`config.mk`:
```
export PLATFORM = ihp-sg13g2
export DESIGN_NAME = demux12_stream
export DESIGN_NICKNAME = d
export VERILOG_FILES = /design/src/rtl/demux12_pkg.sv /design/src/rtl/demux12_skid.sv /design/src/rtl/demux12_stream.sv
export SDC_FILE = /design/constraint.sdc
export NUM_CORES = 1
export LEC_CHECK = 0
export BUFFER_PORTS_ARGS = -buffer_cell sg13g2_buf_4
export CAP_MARGIN = 20
export CORE_MARGIN = 24
export CORE_UTILIZATION = 53
export DETAILED_ROUTE_END_ITERATION = 12
export GPL_ROUTABILITY_DRIVEN = 0
export PLACE_DENSITY = 0.88
export SKIP_LAST_GASP = 1
export SLEW_MARGIN = 20
export SYNTH_ARGS = -nofsm -noshare
export SYNTH_HDL_FRONTEND = slang
export SYNTH_SLANG_ARGS = --single-unit
```
`constraint.sdc`:
```
create_clock -name clk -period 1.9 [get_ports clk]
set_input_delay 0.19 -clock clk [delete_from_list [all_inputs] [get_ports clk]]
set_output_delay 0.19 -clock clk [all_outputs]
set_load 0.02 [all_outputs]
```
`src/rtl/demux12_pkg.sv`:
```
// Shared types and constants for the demux12_stream slice.
// Occupancy encoding of the skid buffer and the destination codes carried with each beat.
package demux12_pkg;

    typedef enum logic [1:0] {
        EMPTY = 2'd0,
        HALF  = 2'd1,
        FULL  = 2'd2
    } occ_t;

    localparam logic DEST_A = 1'b0;
    localparam logic DEST_B = 1'b1;

endpackage

```
`src/rtl/demux12_skid.sv`:
```
// Two-entry skid buffer with valid/ready on both sides.
// in_ready and out_valid come straight from flops, so out_ready never reaches in_ready.
//
// state | meaning
// EMPTY | nothing stored, out_valid=0, in_ready=1
// HALF  | main entry valid, out_valid=1, in_ready=1
// FULL  | main and skid valid, out_valid=1, in_ready=0
module demux12_skid
    import demux12_pkg::*;
#(
    parameter int W = 33
) (
    input  logic         clk,
    input  logic         rst,
    input  logic         in_valid,
    output logic         in_ready,
    input  logic [W-1:0] in_data,
    output logic         out_valid,
    input  logic         out_ready,
    output logic [W-1:0] out_data
);

    occ_t         state;
    logic [W-1:0] main_q;
    logic [W-1:0] skid_q;
    logic         accept;
    logic         drain;

    assign accept   = in_valid & in_ready;
    assign drain    = out_valid & out_ready;
    assign out_data = main_q;

    always_ff @(posedge clk or posedge rst) begin
        if (rst) begin
            state     <= EMPTY;
            main_q    <= '0;
            skid_q    <= '0;
            out_valid <= 1'b0;
            in_ready  <= 1'b1;
        end else begin
            case (state)
                EMPTY: begin
                    if (accept) begin
                        main_q    <= in_data;
                        out_valid <= 1'b1;
                        state     <= HALF;
                    end
                end
                HALF: begin
                    if (accept && drain) begin
                        main_q <= in_data;
                    end else if (accept) begin
                        skid_q   <= in_data;
                        in_ready <= 1'b0;
                        state    <= FULL;
                    end else if (drain) begin
                        out_valid <= 1'b0;
                        state     <= EMPTY;
                    end
                end
                FULL: begin
                    // in_ready is low here, so the only event is the head leaving
                    if (drain) begin
                        main_q   <= skid_q;
                        in_ready <= 1'b1;
                        state    <= HALF;
                    end
                end
                default: begin
                    out_valid <= 1'b0;
                    in_ready  <= 1'b1;
                    state     <= EMPTY;
                end
            endcase
        end
    end

endmodule

```
`src/rtl/demux12_stream.sv`:
```
// Registered 1-to-2 stream demultiplexer: one in-order skid buffer steered to outa/outb by dest.
// Optional per-output drain counters (cnt_a/cnt_b) are built when DEMUX12_STATS_EN is defined.
module demux12_stream
    import demux12_pkg::*;
#(
    parameter int WIDTH = 32
`ifdef DEMUX12_STATS_EN
    , parameter int CNT_W = 16
`endif
) (
    input  logic             clk,
    input  logic             rst,
    input  logic             sel,
    input  logic             in_valid,
    output logic             in_ready,
    input  logic [WIDTH-1:0] din,
    output logic             outa_valid,
    input  logic             outa_ready,
    output logic [WIDTH-1:0] outa,
    output logic             outb_valid,
    input  logic             outb_ready,
    output logic [WIDTH-1:0] outb
`ifdef DEMUX12_STATS_EN
    , output logic [CNT_W-1:0] cnt_a
    , output logic [CNT_W-1:0] cnt_b
`endif
);

    logic             head_valid;
    logic             head_ready;
    logic [WIDTH:0]   head;
    logic             head_dest;
    logic [WIDTH-1:0] head_data;

    demux12_skid #(
        .W (WIDTH + 1)
    ) u_skid (
        .clk       (clk),
        .rst       (rst),
        .in_valid  (in_valid),
        .in_ready  (in_ready),
        .in_data   ({sel, din}),
        .out_valid (head_valid),
        .out_ready (head_ready),
        .out_data  (head)
    );

    assign head_dest = head[WIDTH];
    assign head_data = head[WIDTH-1:0];

    // Only the addressed consumer's ready matters; the other one is ignored.
    assign head_ready = (head_dest == DEST_B) ? outb_ready : outa_ready;

    assign outa_valid = head_valid & (head_dest == DEST_A);
    assign outb_valid = head_valid & (head_dest == DEST_B);
    assign outa       = head_data;
    assign outb       = head_data;

`ifdef DEMUX12_STATS_EN
    always_ff @(posedge clk or posedge rst) begin
        if (rst) begin
            cnt_a <= '0;
            cnt_b <= '0;
        end else begin
            if (outa_valid && outa_ready) cnt_a <= cnt_a + CNT_W'(1);
            if (outb_valid && outb_ready) cnt_b <= cnt_b + CNT_W'(1);
        end
    end
`endif

endmodule

```
==> results of run 1 <==
==> flip-flops by register name, indices dropped and copies added (netlist names) <==
register	count
u_skid.state	2
u_skid.in_ready	1
u_skid.skid_q	33
u_skid.out_valid	1
u_skid.out_data	33
==> metrics by stage <==
step	instances	setup slack, ns
6_report	358	0.4834
5_1_grt	358	0.3160
3_3_place_gp	331	0.5293
3_5_place_dp	331	0.4623
2_1_floorplan	276	0.2811
4_1_cts	358	0.4646
==> metal layers <==
layer | up-vias | track usage (%) | wire length (um)
Metal2 | 893 | 16.62 | 6369
Metal1 | 1099 | - | -
Metal4 | 0 | 0 | 55
Metal3 | 12 | 9.997 | 4874
Metal5 | - | 0 | 0
==> Yosys cell counts <==
library cell and instances:
nand2_1 5, and2_1 3, nor2b_1 3, dfrbpq_1 70
mux2_1 97, o21ai_1 3, nand3b_1 1, nand3_1 1
a22oi_1 2, inv_1 3, nor2_1 2, nand2_2 1
buf_4 2, a21oi_2 1, mux2_2 4, buf_8 6
buf_2 4, buf_1 64, or2_2 1, a21oi_1 1
nand2b_1 2
==> power groups by stage <==
stage                     registers, mW  clock network, mW  logic (mW)
after floorplan                    3.06                  0        1.06
after global routing               3.24               1.13        1.80
after CTS                          3.19               1.07        1.73
final                              3.17               1.04        1.69
after detailed placement           3.19                  0        1.73
after global placement             3.18                  0        1.68
==> layout by cell type, fill, tap and decap left out, types with 3 or more instances in the layout <==
cell type  count
buf_1         25
nor2b_1        3
mux2_2         4
nand2_1        5
buf_4        105
inv_1         13
mux2_1        97
o21ai_1        3
dfrbpq_1      70
buf_8         16
and2_1         3
==> worst reg2reg max path: stages (launching register included) <==
cell      delay [ns]
dfrbpq_1        0.22
mux2_2          0.23
nand2_2         0.07
nand3_1         0.35
buf_1           0.26
mux2_1          0.17
==> how the worst max path moves through the flow <==
stage | endpoint | slack (ns) | cells after the start
finish | u_skid.skid_q[20]$_DFFE_PP0P_ | 0.48 | 5
detailed placement | u_skid.skid_q[29]$_DFFE_PP0P_ | 0.46 | 6
CTS | u_skid.skid_q[20]$_DFFE_PP0P_ | 0.46 | 5
global placement | u_skid.skid_q[18]$_DFFE_PP0P_ | 0.53 | 5
floorplan | u_skid.in_ready$_DFFE_PP1P_ | 0.28 | 1
global route | u_skid.skid_q[20]$_DFFE_PP0P_ | 0.32 | 5
==> cells by family after synthesis <==
group	synth area share, %
buf+inv	11.10
flops	55.34
compound gates	1.170
mux	29.69
simple gates	2.694
==> final cells by class <==
class	count	area (sq um)	area share, %
flip-flops and latches	70	3429	44.65
multi-input cells	127	2079	27.07
repair buffers	131	1709	22.25
clock buffers	17	391.9	5.103
clock inverters	10	54.43	0.7087
inverters	3	16.33	0.2126
==> results by stage, run 1 <==
STA:
- The post-route minimum period is 1.417 ns.
- For this run, the top clock speed supported by timing is 705.9 MHz.
- The actual slew at the worst max-slew pin is 0.4077 ns.
- In the finished design, the share of the clock period the worst path needs comes to 74.56%.
- The max-fanout violation count came to 1.
- The remaining max-slew budget at the tightest pin is 83.74%.
- Summed over all failing endpoints, the final setup total negative slack is 0 ns.
- On the final layout, the worst hold slack is 0.05302 ns.
- Setup repair after global routing left no endpoint under its margin.
- The number of pins exceeding their max-slew limit in the final report came to 0.
- The worst clock skew is between 0.003 and 0.004 ns.
- The setup-violating endpoint count in the final report is 0.
- The total count of hold-check failures in the final report is 0.

Detailed routing:
- After detailed routing, the average wire length per cell comes to between 30 and 40 um.
- In the routed layout, each cell is associated on average with a via count of 5.598.
- The routed design has about 11 mm of wire.
- The via total after detailed routing is 2004.
- After detailed routing, the number of remaining DRC violations is 0.
- Once detail routing completed, the nets flagged for antenna violations numbered 0.
- The number of DRC markers after the initial detailed-route iteration is just under 100.
- The first TritonRoute pass finished after 4 iterations.

Clock network:
- The worst-skew pair later-pin latency is 0.33 ns.
- The number of gates resized after CTS was 0.
- Buffers added to address setup during post-CTS repair amount to 0.
- The clock passes through at most 2 buffers.
- The number of clock sinks seen by CTS is 70.
- Counting the buffers created by CTS gives 17.
- The clock slew seen by the registers of the worst setup and hold paths is roughly 0.03 ns.
- The number of hold-repair buffers added at the cts stage is 0.
- The clock tree from TritonCTS is done.
- The clock tree synthesis step divided the H-tree into 4 levels.
- The buffer type at the clock tree root is buf_4.

Yosys:
- Counting distinct cell types in the post-synthesis netlist gives 21.
- After synthesis, flip-flops and latches occupy between 50% and 60% of the total area.
- The number of instances in the synthesized netlist is approximately 280.
- After synthesis the netlist holds a flip-flop and latch count of 70.
- In the post-synthesis netlist, the biggest area contributors are dfrbpq_1, mux2_1, buf_1.
- The number of nets in the synthesized netlist is between 300 and 400.
- For this run, the number of Yosys warnings is 1.
- The mean instance size in the synthesized netlist is 22.45 sq um.
- The synthesized cell area is 6196 sq um.
- Summed over all instances, the cell type with the most area after synthesis is dfrbpq_1.
- After synthesis, the largest area contributor takes up 55.34% of total cell area.

Worst setup path:
- The required time of the worst setup path is between 2 and 2.5 ns.
- The kind of cell with the highest combined delay along the critical path is simple AND/OR/NAND/NOR gates.
- Traced cell by cell, the critical path runs through mux2_2 > nand2_2 > nand3_1 > buf_1 > mux2_1.
- The critical path starts at u_skid.out_data[32]$_DFFE_PP0P_.
- The cell with the biggest individual delay on the critical path is nand3_1.
- The critical path arrival is 1.63 ns.
- The type of element launching the critical path is a flip-flop.
- The largest single stage delay on the critical path is approximately 0.35 ns.
- The worst register-to-register path has a depth of 5.
- The endpoint identified for the worst register-to-register timing path is u_skid.skid_q[20]$_DFFE_PP0P_.
- By startpoint and endpoint, the worst setup path is classified as reg -> reg.
- The number of buffers and inverters on the critical path is 1.
- The worst register-to-register path begins at u_skid.out_data[32]$_DFFE_PP0P_.
- The worst-case register-to-register setup slack is 0.48 ns.
- The worst setup path is captured at a flip-flop.
- The highest net fanout along the worst path is 8.

Global routing:
- The via count of the first global-routing pass came to 2281.
- Entering global routing, the biggest net connects 17 pins.
- The remaining global-route overflow is 0.
- Global routing used under 10% of the available tracks.
- The global-route wire length before repair is 16.65 mm.
- The number of antenna violations at the first check in global routing is 0.

Die:
- The starting density of the core is 56.21%.
- The floorplan step defined a core boundary enclosing 11020 sq um.
- In this run the count of I/O pins placed on the die edge is 105.
- Row generation in the floorplan step produced 27 rows.
- The well tap count is 0.
- The vertical die dimension is 156.1 um.
- The die covers 24380 sq um.
- From left edge to right edge, the die measures 156.1 um.

Cells and area:
- The relative area change from synthesis to final layout is 23.95%.
- Measured on the finished design, the core utilization comes to 69.68%.
- Fill cells in the final layout number approximately 480.
- Once layout is done, the placed cells without fillers occupy 7680 sq um.
- The share of final-layout standard cells stronger than drive strength 1 is between 30% and 40%.
- The final layout contains 388 nets.
- The number of antenna cells inserted is 0.

Power:
- Summing internal, switching and leakage power gives approximately 6 mW.
- Sequential cells burn 53.7% of the power.
- For this design the total switching power over the nets is 1.408 mW.
- In this run, the clock network consumes between 15 and 20% of the power.
- Power spread over the standard cell area amounts to about 770 nW/um^2.
- The worst-case IR drop observed on VDD is 14670 uV.
- The internal power of the cells is 4.502 mW.
- Summed over all cells, the static leakage comes to 279.8 nW.
- Net switching is 23.82% of the power.
- The portion of total power attributed to combinational logic is 28.7%.

Place:
- The instance area at placement is 7234 sq um.
- The port buffer count is around 100.
- The half-perimeter wire length after placement is 9.050 mm.

Outcome:
- The checks that failed: max-fanout violations.
- The run finished, with violations left.

Hold path:
- The number of instances on the worst hold path is 2.
- For hold timing, the worst endpoint is u_skid.skid_q[28]$_DFFE_PP0P_.
- In this run the most critical hold path is launched from din[28].
- The tightest min-delay check is of the in -> reg type.

Flow run:
- Across the run, the number of max-cap violations was 0.
(Power assumes the default switching activity.)
==> run 2: changes to the inputs <==
--- a/config.mk
+++ b/config.mk
@@ -8,10 +8,10 @@
 export BUFFER_PORTS_ARGS = -buffer_cell sg13g2_buf_4
 export CAP_MARGIN = 20
 export CORE_MARGIN = 24
-export CORE_UTILIZATION = 53
+export CORE_UTILIZATION = 48
 export DETAILED_ROUTE_END_ITERATION = 12
 export GPL_ROUTABILITY_DRIVEN = 0
-export PLACE_DENSITY = 0.88
+export PLACE_DENSITY = 0.84
 export SKIP_LAST_GASP = 1
 export SLEW_MARGIN = 20
 export SYNTH_ARGS = -nofsm -noshare
==> constraint.sdc (replaced) <==
create_clock -name clk -period 1.2 [get_ports clk]
set_input_delay 0.12 -clock clk [delete_from_list [all_inputs] [get_ports clk]]
set_output_delay 0.12 -clock clk [all_outputs]
set_load 0.02 [all_outputs]
==> run 2 against run 1 <==
  * The run still ends with max-fanout violations unresolved
  * Sequential power up 59%
  * First-iteration DRC count unchanged
  * Global-route usage decreased by 0.22 points
  * Sequential cell count did not move
  * Clock-buffer cell count unchanged
  * Via count is 10% higher
  * Sequential share of layout area shrank 4.1 points
  * Clock skew is essentially flat
  * Worst setup slack worse by 0.43 ns
  * Final cell count is 13% higher
  * Design area up 10%
  * Critical endpoint is now u_skid.skid_q[2]$_DFFE_PP0P_
==> results by stage, run 2 (synthesis gave the netlist of run 1 again) <==
Outcome:
- The run finished, with violations left.
- The final reports fail on max-fanout violations.

Detailed routing:
- Using the TritonRoute via totals, the vias-per-cell ratio works out to 5.448.
- For this block, the initial DRC count from the detailed router was just under 100.
- Across all layers, the routed design uses 2212 vias.
- The post-detailed-route wirelength per cell is around 29 um.
- The highest routed metal layer is Metal4.
- The first TritonRoute pass finished after 4 iterations.
- In this run the remaining antenna-violating nets after routing total 0.
- The total routed wirelength is 11.62 mm.
- The detailed router put a total of 6.739 mm of wire on Metal2.
- After detailed routing, the number of remaining DRC violations is 0.
- After detailed routing, the Metal4 layer carries between 50 and 60 um of wire.
- The total length of routed Metal3 wires is roughly 4.8 mm.

Global routing:
- The via count of the first global-routing pass is 2473.
- The number of antenna violations at the first check in global routing is 0.
- Summed over all layers, the global routing overflow is 0.
- The global routing usage summed across all routing layers is approximately 6.3%.
- The largest net degree at the start of global routing is 17.
- The global-route wire length before repair is 17.96 mm.

STA:
- The max-fanout violation count is 1.
- The setup TNS is 0 ns.
- Setup repair after global routing left no endpoint under its margin.
- The maximum clock frequency is between 800 and 900 MHz.
- The remaining max-slew budget at the tightest pin is between 90% and 100%.
- The total count of hold-check failures in the final report came to 0.
- The actual slew at the worst max-slew pin is about 0.23 ns.
- The post-route minimum period is around 1.1 ns.
- In the finished design, the share of the clock period the worst path needs comes to 95.82%.
- For the final database, setup skew stands at about 0.0034 ns.
- The number of pins exceeding their max-slew limit in the final report is 0.
- Setup violations remaining at the end of the flow were counted as 0.

Place:
- The half-perimeter wire length after placement is 9.135 mm.
- The port buffer count is between 100 and 150.

Die:
- The placeable core area is 12420 sq um.
- The die is roughly 160 um tall.
- The die width is ~160 um.
- The starting density of the core is 49.90%.
- Across the placement rows, the number of tap cells is 0.
- 105 I/O pins were placed.
- The die area is 26120 sq um.
- In this run the core area contains 29 standard-cell rows.

Cells and area:
- The repair_antennas step left the layout with diodes totalling 0.
- The number of nets in the layout is 436.
- The core occupancy in the finished layout is 68.25%.
- Of the cells placed in the final design, the portion with a size suffix greater than 1 is 37.44%.
- Leaving out fill and tap cells, the most frequent cells in the layout are buf_4, mux2_1, dfrbpq_1.
- The commonest non-fill, non-tap cell in the layout is buf_4.
- Relative to the synthesized area, the layout overhead comes to 36.78%.
- The layout has 511 filler cells.

Clock network:
- The clock slew seen by the registers of the worst setup and hold paths is 0.03 ns.
- The clock passes through at most 2 buffers.
- TritonCTS built the clock tree.
- For this design, the sink count on the clock tree is 70.
- The worst-skew pair later-pin latency is about 0.33 ns.
- The total clock buffers created by CTS is 17.
- The number of levels the H-tree was split into is 4.
- Clock tree synthesis selected as its root buffer the cell buf_4.

Worst setup path:
- The highest net fanout along the worst path is 6.
- The startpoint of the worst register-to-register path is u_skid.out_data[32]$_DFFE_PP0P_.
- The destination of the worst register-to-register timing path is u_skid.skid_q[2]$_DFFE_PP0P_.
- The depth of the worst register-to-register path is 6.
- Across all register-to-register paths, the minimum setup slack is 0.05 ns.
- The kind of end point of the critical path is a flip-flop.
- The critical path arrival is 1.36 ns.
- The most critical setup path has its endpoint at u_skid.skid_q[2]$_DFFE_PP0P_.
- The type of element launching the critical path is a flip-flop.
- STA puts the critical path data required time at 1.41 ns.
- The critical path launch point is u_skid.out_data[32]$_DFFE_PP0P_.
- The critical path is of the reg -> reg type.

Power:
- The power density of the placed cells is 1114 nW/um^2.
- Across the VDD grid, the largest voltage drop is about 8500 uV.
- For this design the static power due to leakage is ~340 nW.

Hold path:
- The type of the tightest min-delay check is in -> reg.
- The number of instances on the worst hold path is 5.

Flow run:
- The number of maximum-capacitance constraint violations is 0.
run 2: critical path, stage by stage (launching register included):
cell      delay [ns]
dfrbpq_2        0.20
mux2_2          0.21
nand2_2         0.07
nand3_1         0.17
buf_8           0.14
buf_2           0.10
mux2_1          0.14
run 2: how the worst min path moves through the flow:
stage / startpoint / endpoint
after floorplan: din[0] / u_skid.skid_q[0]$_DFFE_PP0P_
after global placement: u_skid.skid_q[28]$_DFFE_PP0P_ / u_skid.skid_q[28]$_DFFE_PP0P_
after detailed placement: u_skid.skid_q[17]$_DFFE_PP0P_ / u_skid.skid_q[17]$_DFFE_PP0P_
after CTS: din[26] / u_skid.skid_q[26]$_DFFE_PP0P_
after global routing: outb_ready / u_skid.state[1]$_DFFE_PP0P_
final: in_valid / u_skid.state[1]$_DFFE_PP0P_
run 2: stage by stage:
stage	total power [mW]	instance area [sq um]	hold WS, ns	setup slack [ns]	std cells
3_5_place_dp	7.795	7412	0.3105	0.03834	339
3_3_place_gp	7.706	7412	0.3081	0.07790	339
5_1_grt	9.875	8475	0.07140	0.002154	406
2_1_floorplan	6.521	6198	0.2512	0.1714	276
4_1_cts	9.515	8381	0.01170	0.03399	398
6_report	9.441	8475	0.07892	0.05015	406
run 2: final cells by class:
class	instances	area (sq um)	share of cell area [%]
clock buffers	17	391.9	4.624
clock inverters	10	54.43	0.6423
inverters	3	18.14	0.2141
multi-input cells	127	2092	24.68
flip-flops and latches	70	3435	40.53
repair buffers	179	2484	29.31
run 2: timing repair:
action	4_1_cts	5_1_grt
hold endpoints to repair	32	1
resized for setup	0	7
setup buffers	0	7
setup endpoints to repair	0	50
hold buffers	32	1
run 2: power by group:
part	total [mW]	internal, mW	switching (mW)
Combinational	2.76	1.60	1.15
Sequential	5.03	4.56	0.470
Clock	1.65	1.03	0.620
run 2: metal layers:
layer   global-route usage (%)  vias up
Metal1                       -     1195
Metal2                   16.37     1000
Metal3                   9.417       17
Metal4                       0        0
Metal5                       0        -
==> run 3: changes to the inputs <==
--- a/config.mk
+++ b/config.mk
@@ -8,10 +8,10 @@
 export BUFFER_PORTS_ARGS = -buffer_cell sg13g2_buf_4
 export CAP_MARGIN = 20
 export CORE_MARGIN = 24
-export CORE_UTILIZATION = 48
+export CORE_UTILIZATION = 45
 export DETAILED_ROUTE_END_ITERATION = 12
 export GPL_ROUTABILITY_DRIVEN = 0
-export PLACE_DENSITY = 0.84
+export PLACE_DENSITY = 0.77
 export SKIP_LAST_GASP = 1
 export SLEW_MARGIN = 20
 export SYNTH_ARGS = -nofsm -noshare
==> constraint.sdc (replaced) <==
create_clock -name clk -period 1.15 [get_ports clk]
set_input_delay 0.115 -clock clk [delete_from_list [all_inputs] [get_ports clk]]
set_output_delay 0.115 -clock clk [all_outputs]
set_load 0.02 [all_outputs]
==> run 3 against run 2 <==
  * Largest power group unchanged
  * Via count decreased by 1.7%
  * The run still ends with max-fanout violations unresolved
  * Largest cell class unchanged
  * Maximum frequency rose by 4.8%
  * Highest routed layer unchanged
  * Sequential cell count unchanged
  * Clock-buffer cell count is the same
  * Critical endpoint is now u_skid.skid_q[17]$_DFFE_PP0P_
  * Critical path type unchanged
==> results by stage, run 3 (synthesis gave the netlist of run 1 again) <==
Clock network:
- In this run, CTS created clock tree buffers numbering 17.
- TritonCTS built the clock tree.
- The number of clock sinks seen by CTS is 70.
- The number of levels the H-tree was split into is 4.
- The maximum clock path buffer count is 2.
- The buffer type at the clock tree root is buf_4.
- The clock slew seen by the registers of the worst setup and hold paths is about 0.030 ns.
- The worst-skew pair later-pin latency is 0.33 ns.

STA:
- The max-fanout violation count came to 1.
- The total count of hold-check failures in the final report is 0.
- The maximum clock frequency is between 900 and 1000 MHz.
- The actual slew at the worst max-slew pin is 0.2211 ns.
- Setup repair after global routing could not meet its margin everywhere.
- The share of the clock period used by the worst path after layout is 95.42%.
- The post-route minimum period is 1.097 ns.
- The worst hold slack is 0.03008 ns.
- The worst clock skew is roughly 0.0025 ns.
- The remaining max-slew budget at the tightest pin is 91.18%.
- The number of pins exceeding their max-slew limit in the final report is 0.
- The setup-violating endpoint count in the final report is 0.

Worst setup path:
- The worst-case register-to-register setup slack is 0.05 ns.
- The destination of the worst register-to-register timing path is u_skid.skid_q[17]$_DFFE_PP0P_.
- The kind of end point of the critical path is a flip-flop.
- In this run the critical register-to-register path is launched from u_skid.out_data[32]$_DFFE_PP0P_.
- The worst setup path is of the reg -> reg kind.
- The required time of the worst setup path is ~1.4 ns.
- Among all stages on the critical path, the largest delay is contributed by mux2_2.
- Measured in cells, the most critical reg-to-reg path has a length of 6.
- Data arrives at the worst endpoint at roughly 1.3 ns.
- In this run the worst path has a maximum fanout of 6.
- The type of element launching the critical path is a flip-flop.
- Traced cell by cell, the critical path runs through mux2_2 > nand2_2 > nand3_1 > buf_4 > buf_8 > mux2_1.
- The delay of the slowest cell on the worst path is around 0.21 ns.

Die:
- The I/O pin total is 105.
- The number of cell rows is 30.
- The die area is 27340 sq um.
- The well tap count is 0.
- The vertical die dimension is around 170 um.
- Once the floorplan was initialized, standard cells occupied 46.65% of the core.
- Measured along the x axis, the die boundary spans 165.3 um.
- The placeable core area is 13280 sq um.

Global routing:
- Entering global routing, the biggest net connects 17 pins.
- Global routing used 6.044% of the available tracks.
- After global routing the overflow that remains totals 0.
- The via count of the first global-routing pass is 2473.
- The number of antenna violations at the first check in global routing is 0.
- The global-route wire length before repair is between 15 and 20 mm.

Detailed routing:
- The detailed-router iteration count before antenna repair is 4.
- Wires add up to 11.72 mm.
- The final route contains 2174 vias.
- Using the TritonRoute via totals, the vias-per-cell ratio works out to 5.355.
- In the routed design, unresolved DRC markers number 0.
- The first routing iteration left 72 violations.
- Once detail routing completed, the nets flagged for antenna violations numbered 0.
- The post-detailed-route wirelength per cell is 28.87 um.

Cells and area:
- The number of antenna cells inserted is 0.
- The count of fill cells added during filler insertion is 597.
- Relative to the synthesized area, the layout overhead comes to 36.69%.
- The library cell used most frequently in the layout, excluding fill and tap cells, is buf_4.
- The share of final-layout standard cells stronger than drive strength 1 is a little over a third.
- The library cells used most frequently in the layout, excluding fill and tap cells, are buf_4, mux2_1, dfrbpq_1.
- Once layout is complete, the utilization of the core stands at about 64%.
- The number of nets in the layout is 436.

Place:
- Once detailed placement completed, the half-perimeter wirelength came to a little over 9 mm.
- The port buffer count is ~100.

Outcome:
- The final reports fail on max-fanout violations.
- The run finished, with violations left.

Hold path:
- The type of the tightest min-delay check is in -> async.

Power:
- Across the VDD grid, the largest voltage drop is 13640 uV.
- Overall power consumption after layout is estimated at 9.853 mW.
- The leakage dissipation is around 390 nW.
- The power density of the placed cells is 1163 nW/um^2.

Flow run:
- Across the run, the number of max-cap violations was 0.
-- run 3: through the flow --
step / worst slack, ns / instances / setup TNS [ns] / area, sq um
CTS: 0.01657 / 400 / 0 / 8388
global placement: 0.05825 / 341 / 0 / 7419
detailed placement: 0.02668 / 341 / 0 / 7419
floorplan: 0.1214 / 276 / 0 / 6198
finish: 0.05270 / 406 / 0 / 8470
global route: -0.002379 / 406 / -0.002652 / 8470
-- run 3: final cells by class --
type / count / area, sq um / area share, %
clock buffers: 17 / 391.9 / 4.627
clock inverters: 10 / 54.43 / 0.6427
inverters: 3 / 18.14 / 0.2142
multi-input cells: 127 / 2085 / 24.61
flip-flops and latches: 70 / 3431 / 40.51
repair buffers: 179 / 2489 / 29.39
-- run 3: worst max path at each step --
stage	from	to	slack, ns	depth (start not counted)
finish	u_skid.out_data[32]$_DFFE_PP0P_	u_skid.skid_q[17]$_DFFE_PP0P_	0.05	6
global route	u_skid.out_data[32]$_DFFE_PP0P_	u_skid.out_data[10]$_DFFE_PP0P_	-0.002	6
CTS	u_skid.out_data[32]$_DFFE_PP0P_	u_skid.skid_q[31]$_DFFE_PP0P_	0.02	6
detailed placement	u_skid.state[0]$_DFFE_PP0P_	u_skid.out_data[11]$_DFFE_PP0P_	0.03	4
global placement	u_skid.state[0]$_DFFE_PP0P_	u_skid.out_data[18]$_DFFE_PP0P_	0.06	4
floorplan	u_skid.out_data[32]$_DFFE_PP0P_	u_skid.out_data[32]$_DFFE_PP0P_	0.12	5
-- run 3: report_power, final --
part / total (mW) / internal, mW / switching, mW
registers: 5.23 / 4.76 / 0.469
logic: 2.89 / 1.68 / 1.21
clock network: 1.74 / 1.07 / 0.663
-- run 3: what timing repair did --
| action | CTS | global route |
|---|---|---|
| hold buffers | 32 | 1 |
| hold endpoints to repair | 32 | 1 |
| setup endpoints to repair | 0 | 45 |
| setup buffers | 0 | 5 |
| resized for setup | 0 | 6 |
-- run 3: critical path, delay by kind of cell, from the launching register on --
family	cells	cell delay [ns]
flip-flops	1	0.19
buffers and inverters	2	0.24
multiplexers	2	0.34
AND/OR/NAND/NOR	2	0.20
-- run 3: layer usage --
| metal | vias up | part of all wire [%] | track usage, % | wire [um] |
|---|---|---|---|---|
| Metal1 | 1192 | - | - | - |
| Metal2 | 970 | 57 | 16.02 | 6736 |
| Metal3 | 12 | 42 | 8.963 | 4925 |
| Metal4 | 0 | 0.51 | 0 | 60 |
| Metal5 | - | 0 | 0 | 0 |
